File: config.mk
export PLATFORM = ihp-sg13g2
export DESIGN_NAME = uart_byte_link
export DESIGN_NICKNAME = d
export VERILOG_FILES = /design/src/rtl/uart_byte_link.sv
export SDC_FILE = /design/constraint.sdc
export NUM_CORES = 1
export LEC_CHECK = 0
export BUFFER_PORTS_ARGS = -buffer_cell sg13g2_buf_1
export CAP_MARGIN = 30
export CORE_UTILIZATION = 55
export CTS_CLUSTER_SIZE = 6
export DETAILED_ROUTE_END_ITERATION = 7
export PLACE_DENSITY = 0.76
export SLEW_MARGIN = 15
export SYNTH_ARGS = -nofsm -noshare
export SYNTH_HDL_FRONTEND = slang
export SYNTH_SLANG_ARGS = --single-unit
File: constraint.sdc
create_clock -name in_clk -period 5.8 [get_ports in_clk]
set_clock_uncertainty 0.05 [all_clocks]
set_input_delay 1.16 -clock in_clk [delete_from_list [all_inputs] [get_ports in_clk]]
set_output_delay 1.16 -clock in_clk [all_outputs]
set_load 0.03 [all_outputs]
File: src/rtl/uart_byte_link.sv
// 8N1 LSB-first UART link: synchronised receiver with armed/one-byte-buffer
// delivery toward the decoder, plus a single-shot transmitter.
module uart_byte_link #(
    parameter int CLK_DIV = 434
) (
    input  logic       in_clk,
    input  logic       in_rst,
    input  logic       in_rxd,
    output logic       out_txd,
    output logic [7:0] data_rx,
    output logic       rx_done,
    input  logic       rx_trig,
    input  logic [7:0] data_tx,
    input  logic       tx_trig,
    output logic       tx_done,
    output logic       out_tx_busy,
    output logic       out_rx_overrun,
    output logic       out_rx_frame_err
);

    localparam int CW = $clog2(CLK_DIV);
    localparam logic [CW-1:0] BIT_LAST  = CW'(CLK_DIV - 1);
    localparam logic [CW-1:0] HALF_LAST = CW'(CLK_DIV / 2 - 1);

    typedef enum logic [1:0] {RX_IDLE, RX_START, RX_DATA, RX_STOP} rxState_t;
    typedef enum logic [1:0] {TX_IDLE, TX_START, TX_DATA, TX_STOP} txState_t;

    logic          rxdMeta_q, rxdSync_q;
    rxState_t      rxState_q;
    logic [CW-1:0] rxCnt_q;
    logic [2:0]    rxBit_q;
    logic [7:0]    rxShift_q;
    logic          frameErr_q;
    logic          rxSample, rxByteDone;

    logic       armed_q, armed_d;
    logic       bufFull_q, bufFull_d;
    logic [7:0] buf_q, buf_d;
    logic [7:0] dataRx_q, dataRx_d;
    logic       rxDone_q, rxDone_d;
    logic       overrun_q, overrun_d;

    txState_t      txState_q;
    logic [CW-1:0] txCnt_q;
    logic [2:0]    txBit_q;
    logic [7:0]    txShift_q;
    logic          txd_q, busy_q, txDone_q;

    always_ff @(posedge in_clk or posedge in_rst) begin
        if (in_rst) begin
            rxdMeta_q <= 1'b1;
            rxdSync_q <= 1'b1;
        end else begin
            rxdMeta_q <= in_rxd;
            rxdSync_q <= rxdMeta_q;
        end
    end

    assign rxSample   = (rxCnt_q == '0);
    assign rxByteDone = (rxState_q == RX_STOP) && rxSample && rxdSync_q;

    // Counter runs down; every bit decision is taken when it reaches zero.
    always_ff @(posedge in_clk or posedge in_rst) begin
        if (in_rst) begin
            rxState_q  <= RX_IDLE;
            rxCnt_q    <= '0;
            rxBit_q    <= '0;
            rxShift_q  <= '0;
            frameErr_q <= 1'b0;
        end else begin
            case (rxState_q)
                RX_IDLE: begin
                    if (!rxdSync_q) begin
                        rxState_q <= RX_START;
                        rxCnt_q   <= HALF_LAST;
                    end
                end
                RX_START: begin
                    if (!rxSample) begin
                        rxCnt_q <= rxCnt_q - 1'b1;
                    end else if (rxdSync_q) begin
                        rxState_q <= RX_IDLE;
                    end else begin
                        rxState_q <= RX_DATA;
                        rxCnt_q   <= BIT_LAST;
                        rxBit_q   <= '0;
                    end
                end
                RX_DATA: begin
                    if (!rxSample) begin
                        rxCnt_q <= rxCnt_q - 1'b1;
                    end else begin
                        rxShift_q <= {rxdSync_q, rxShift_q[7:1]};
                        rxCnt_q   <= BIT_LAST;
                        rxBit_q   <= rxBit_q + 3'd1;
                        if (rxBit_q == 3'd7) begin
                            rxState_q <= RX_STOP;
                        end
                    end
                end
                RX_STOP: begin
                    if (!rxSample) begin
                        rxCnt_q <= rxCnt_q - 1'b1;
                    end else begin
                        rxState_q <= RX_IDLE;
                        if (!rxdSync_q) begin
                            frameErr_q <= 1'b1;
                        end
                    end
                end
                default: rxState_q <= RX_IDLE;
            endcase
        end
    end

    // A trigger is resolved before a byte completing in the same cycle.
    always_comb begin
        armed_d   = armed_q;
        bufFull_d = bufFull_q;
        buf_d     = buf_q;
        dataRx_d  = dataRx_q;
        rxDone_d  = 1'b0;
        overrun_d = overrun_q;
        if (rx_trig) begin
            if (bufFull_q) begin
                dataRx_d  = buf_q;
                rxDone_d  = 1'b1;
                bufFull_d = 1'b0;
            end else begin
                armed_d = 1'b1;
            end
        end
        if (rxByteDone) begin
            if (armed_d) begin
                dataRx_d = rxShift_q;
                rxDone_d = 1'b1;
                armed_d  = 1'b0;
            end else if (!bufFull_d) begin
                buf_d     = rxShift_q;
                bufFull_d = 1'b1;
            end else begin
                overrun_d = 1'b1;
            end
        end
    end

    always_ff @(posedge in_clk or posedge in_rst) begin
        if (in_rst) begin
            armed_q   <= 1'b1;
            bufFull_q <= 1'b0;
            buf_q     <= '0;
            dataRx_q  <= '0;
            rxDone_q  <= 1'b0;
            overrun_q <= 1'b0;
        end else begin
            armed_q   <= armed_d;
            bufFull_q <= bufFull_d;
            buf_q     <= buf_d;
            dataRx_q  <= dataRx_d;
            rxDone_q  <= rxDone_d;
            overrun_q <= overrun_d;
        end
    end

    // Line level is registered one state ahead so out_txd changes on the
    // same edge the state does.
    always_ff @(posedge in_clk or posedge in_rst) begin
        if (in_rst) begin
            txState_q <= TX_IDLE;
            txCnt_q   <= '0;
            txBit_q   <= '0;
            txShift_q <= '0;
            txd_q     <= 1'b1;
            busy_q    <= 1'b0;
            txDone_q  <= 1'b0;
        end else begin
            txDone_q <= 1'b0;
            case (txState_q)
                TX_IDLE: begin
                    if (tx_trig) begin
                        txState_q <= TX_START;
                        txShift_q <= data_tx;
                        txCnt_q   <= BIT_LAST;
                        txd_q     <= 1'b0;
                        busy_q    <= 1'b1;
                    end
                end
                TX_START: begin
                    if (txCnt_q != '0) begin
                        txCnt_q <= txCnt_q - 1'b1;
                    end else begin
                        txState_q <= TX_DATA;
                        txCnt_q   <= BIT_LAST;
                        txBit_q   <= '0;
                        txd_q     <= txShift_q[0];
                    end
                end
                TX_DATA: begin
                    if (txCnt_q != '0) begin
                        txCnt_q <= txCnt_q - 1'b1;
                    end else begin
                        txCnt_q <= BIT_LAST;
                        if (txBit_q == 3'd7) begin
                            txState_q <= TX_STOP;
                            txd_q     <= 1'b1;
                        end else begin
                            txd_q     <= txShift_q[1];
                            txShift_q <= {1'b0, txShift_q[7:1]};
                            txBit_q   <= txBit_q + 3'd1;
                        end
                    end
                end
                TX_STOP: begin
                    if (txCnt_q != '0) begin
                        txCnt_q <= txCnt_q - 1'b1;
                    end else begin
                        txState_q <= TX_IDLE;
                        busy_q    <= 1'b0;
                        txDone_q  <= 1'b1;
                    end
                end
                default: txState_q <= TX_IDLE;
            endcase
        end
    end

    assign out_txd          = txd_q;
    assign out_tx_busy      = busy_q;
    assign tx_done          = txDone_q;
    assign data_rx          = dataRx_q;
    assign rx_done          = rxDone_q;
    assign out_rx_overrun   = overrun_q;
    assign out_rx_frame_err = frameErr_q;

endmodule
======== Yosys cells after proc, flatten, opt, wreduce, memory -nomap -nowiden ========
Index checks and enable logic that the tools add are counted.
word-level totals
  register bits ........................... 70
  bits in latches ......................... 0
  RAM bits ................................ 0
  bits in read-only memories .............. 0
  output and inout port bits .............. 14
  logic and storage cells ................. 134
  memories ................................ 0
operators by class
  $add $sub $neg .......................... 4
  multiply operators ...................... 0
  divide/modulo/power cells ............... 0
  order comparisons ....................... 0
  equality and inequality tests ........... 23
  shift-type cells ........................ 0
  muxes and demuxes ....................... 59
  bitwise logic cells ..................... 3
  reductions and logical operators ........ 25
operators by type and width
  kind                                                  count
  2-to-1 mux 9 bit                                      8
  2-to-1 mux 8 bit                                      7
  case mux 9 bit (4 select lines)                       1
  inequality test 2 bit (second input constant)         14
  case mux 9 bit (3 select lines)                       1
  2-to-1 mux 2 bit                                      11
  2-to-1 mux 1 bit                                      18
  2-to-1 mux 3 bit                                      6
  subtractor 9 x 1 -> 9 bit (second input constant)     2
  case mux 2 bit (4 select lines)                       2
  case mux 8 bit (2 select lines)                       1
  AND reduction 4 bit                                   4
  AND reduction 3 bit                                   5
  case mux 3 bit (2 select lines)                       2
  AND reduction 5 bit                                   2
  logical NOT 9 bit                                     1
  nonzero test 9 bit                                    1
  equality test 2 bit (second input constant)           4
  nonzero test 2 bit                                    4
  adder 3 x 1 -> 3 bit (second input constant)          2
  equality test 3 bit (second input constant)           2
  equality test 2 x 1 -> 1 bit (second input constant)  2
  logical NOT 2 bit                                     2
  AND reduction 2 bit                                   2
  7 further kinds                                       10

======== Longest topological paths before layout ========
  depth after elaboration ................. 4
  gate-level depth with buffers ........... 6
  mapped depth without buffers ............ 4

======== Worst setup path before layout ========
No wires, ideal clock.
  path kind ............................... input-to-reg
  start point ............................. input port rx_trig
  end point ............................... register dataRx_q[7], in the netlist data_rx[7]
  setup time .............................. 0.122 ns
  data arrival time ....................... 1.664 ns
  data required time ...................... 5.628 ns
  slack ................................... 3.964 ns
  cell stages on the path ................. 4
  cell sequence ........................... nand2_1 > buf_1 > mux2_1 > mux2_1
on the way
  cells in the longest elaborated chain, start to end .. 3
ends and longest elaborated chain
  element                                                      RTL line  text
  start: declaration                                           12        input logic rx_trig,
  2-to-1 mux 8 bit / 2-to-1 mux 1 bit (equally long branches)  124       if (rx_trig) begin
  2-to-1 mux 8 bit                                             134       if (armed_d) begin
  2-to-1 mux 8 bit (*)                                         133       if (rxByteDone) begin
  end signal: assignment                                       159       dataRx_q <= dataRx_d;
  end: declaration                                             39        logic [7:0] dataRx_q, dataRx_d;
Mark *: on every way between the ends. The rest lies on a longest branch, timed or not.
A chain may end at the register's enable or synchronous reset.

======== Worst setup path after layout ========
  start point ............................. register txd_q, in the netlist out_txd
  end point ............................... output port out_txd
RTL lines
  element                   RTL line  text
  start: declaration        47        logic txd_q, busy_q, txDone_q;
  start signal: assignment  195       txd_q <= txShift_q[0];
  start signal: assignment  207       txd_q <= txShift_q[1];
  end: declaration          9         output logic out_txd,
No word-level cell between the ends.

==> flow_summary_export.csv <==
group,metric,value,unit
status,outcome,"complete, but fails checks",
detailed_routing,antenna_left,0,
final_layout,nets,398,
timing,grt_setup_unrepaired,"no",
status,violations,"fanout limit",
logic_synthesis,syn-num-nets,346,
place,place_congestion,0.4657,
logic_synthesis,syn_area,0.006330,sq mm
logic_synthesis,yosys_warnings,1,
logic_synthesis,seq_area_frac_synth,54.17,%
worst_setup_path,endpoint_kind,"primary output",
clock_tree,clockBufferDepth,2,
place,place_hpwl,6.899,mm
detailed_routing,wl_metal2,5.147,mm
die,taps,0,
worst_setup_path,crit_fanout,2,
clock_tree,path_clk_slew,30,ps
timing,tns,0,ps
worst_setup_path,slowest_stage,"dfrbpq_1",
clock_tree,clk_latency,330,ps
final_layout,multi_input_area,0.002602,sq mm
clock_tree,h-tree-depth,4,
die,die-width,142.3,um
timing,max_freq,524.1,MHz
clock_tree,cts_setup_buffers,0,
worst_setup_path,rr_startpoint,"txCnt_q[0]$_DFFE_PP0P_",
detailed_routing,wl_per_cell,24.17,um
final_layout,stdcell_count,393,
detailed_routing,vias,2528,
global_route,grt-ovfl-total,0,
detailed_routing,wl_metal3,4.068,mm
die,die_y,142.3,um
worst_setup_path,path_cells,"inv_1 > buf_1",
worst_setup_path,setup.worst_path.start,"out_txd$_DFFE_PP1P_",
worst_setup_path,worstPathRequired,4590,ps
logic_synthesis,syn_avg_cell_area,19.01,sq um
timing,drv_fanout,1,
power,leakagePower,310.7,nW
clock_tree,numCtsBuffers,17,
die,pin_count,27,
detailed_routing,firstDrtPassIters,5,
timing,setup_violations,0,
global_route,gr-usage-all-layers,6.985,%
timing,finalMaxSlewViolations,0,
clock_tree,cts-root-buf,"buf_4",
power,peakVddDrop,0.001370,V
die,initial_core_util,56.13,%
logic_synthesis,yosysUniqueCellTypes,34,
final_layout,synthToLayoutAreaGrowth,9.917,%
clock_tree,post_cts_resized,0,
clock_tree,postCtsHoldBufs,0,
job,maxCapViolations,0,
logic_synthesis,ys_ff_latch,70,
timing,tightestPinTransition,627.4,ps
timing,period_minus_slack,1908,ps
detailed_routing,avgViaCountPerCell,6.433,
detailed_routing,route.metal4.wl,260,um
logic_synthesis,syn_inst,333,
timing,hold_viol,0,
global_route,antenna_found_initial,0,
detailed_routing,drc,0,
final_layout,fillers,560,
final_layout,drive_above_1_share,6.107,%
final_layout,antenna_cells,0,
power,power,1.311,mW
clock_tree,clock-sinks,70,
timing,period_share,32.90,%
timing,relSlewSlack,74.98,%
hold_path,min_path_type,"flip-flop to flip-flop",
detailed_routing,drt_iter0_drc,146,
worst_setup_path,cp-start-kind,"flip-flop",
place,portBuffers,26,
worst_setup_path,worstPathArrival,700,ps
logic_synthesis,ys.flop_type,"dfrbpq_1",
worst_setup_path,slowest_delay,180,ps
power,power_density,188.5,mW/mm^2
global_route,grt_pass1_wl,15.94,mm
global_route,grt_start_max_net_pins,17,
die,row_count,28,
detailed_routing,wirelength,9.499,mm
final_layout,final-seq-area,0.003429,sq mm
hold_path,hold_path_startpoint,"rxdMeta_q$_DFF_PP1_",
die,die-area,0.02025,sq mm
global_route,grt_pass1_vias,2614,
worst_setup_path,worstSetupPathType,"flip-flop to primary output",
clock_tree,cts_tree,"done",
die,core_area,0.01128,sq mm
place,place_inst,366,
==> metrics by stage <==
stage / cell area [sq um] / setup slack [ps] / hold slack (ps) / utilization, %
final: 6958 / 3892 / 143.0 / 61.70
after global routing: 6958 / 3774 / 159.0 / 61.70
after CTS: 6958 / 3883 / 143.4 / 61.70
after detailed placement: 6512 / 3640 / 134.2 / 57.74
after global placement: 6512 / 3660 / 134.9 / 57.74
after floorplan: 6330 / 3161 / 133.6 / -
==> worst max-delay path: cells and delay by family (launching register included) <==
family | cells | cell delay [ps]
buffers and inverters | 2 | 190
flip-flops | 1 | 180
==> layer usage <==
layer	vias to the layer above	GRT usage (%)	part of all wire, %
Metal5	-	0	0.23
Metal4	2	0.3006	2.7
Metal3	44	10.50	43
Metal2	1142	18.04	54
Metal1	1340	-	-
==> flip-flops by register name, indices dropped and copies added, names as in the netlist <==
name              cells
rxdSync_q             1
out_txd               1
data_rx               8
rxCnt_q               9
out_rx_frame_err      1
rxShift_q             8
buf_q                 8
txCnt_q               9
txBit_q               3
armed_q               1
out_tx_busy           1
bufFull_q             1
txShift_q             8
rx_done               1
rxdMeta_q             1
tx_done               1
out_rx_overrun        1
rxBit_q               3
txState_q             2
rxState_q             2
==> layout make-up <==
type	count	area share, %
multi-input cells	225	37.39
clock buffers	17	5.632
clock inverters	10	0.7823
inverters	20	1.591
flip-flops and latches	70	49.28
repair buffers	51	5.319
==> logic make-up (layout without fill, tap and decap cells) <==
| logic type | after synthesis | after routing | share of synthesized area, % |
|---|---|---|---|
| mux | 48 | 48 | 13.79 |
| simple gates | 108 | 108 | 16.31 |
| flops | 70 | 70 | 54.17 |
| compound gates | 64 | 64 | 9.855 |
| buf+inv | 38 | 98 | 4.729 |
| xor+xnor | 5 | 5 | 1.147 |
==> synthesized netlist by cell type (all sizes together) (6+ instances only) <==
cell	n	share of area [%]
a21oi	18	2.6
a22oi	8	1.4
and2	7	1.0
buf	18	3.0
dfrbpq	70	54
inv	20	1.7
mux2	48	14
nand2	21	2.4
nand2b	8	1.1
nand3	15	2.1
nor2	15	1.7
nor3	7	1.0
nor4	8	1.9
o21ai	31	4.4
or2	6	0.86
==> where the power goes <==
part           internal, mW  switching, mW
combinational        0.0765         0.0904
clock                 0.213          0.132
sequential            0.747         0.0518
==> worst paths after layout <==
path / to / slack, ps / cells past startpoint
max: out_txd / 3890 / 2
min: rxdSync_q$_DFF_PP1_ / 140 / 0
max reg2reg: txCnt_q[3]$_DFFE_PP0P_ / 3990 / 4
min reg2reg: rxdSync_q$_DFF_PP1_ / 140 / 0
max in group asynchronous: rxState_q[0]$_DFFE_PP0P_ / 3970 / 5
min in group asynchronous: txCnt_q[7]$_DFFE_PP0P_ / 1020 / 2
==> layout by cell type (no fill, tap or decap), drive strengths merged, types with 7 or more instances in the layout <==
master and n:
dfrbpq 70, a21oi 18, a22oi 8, nor3 7, nor4 8, o21ai 31, nand2 21, and2 7
nor2 15, buf 68, mux2 48, nand2b 8, inv 30, nand3 15
(Power assumes the default switching activity.)
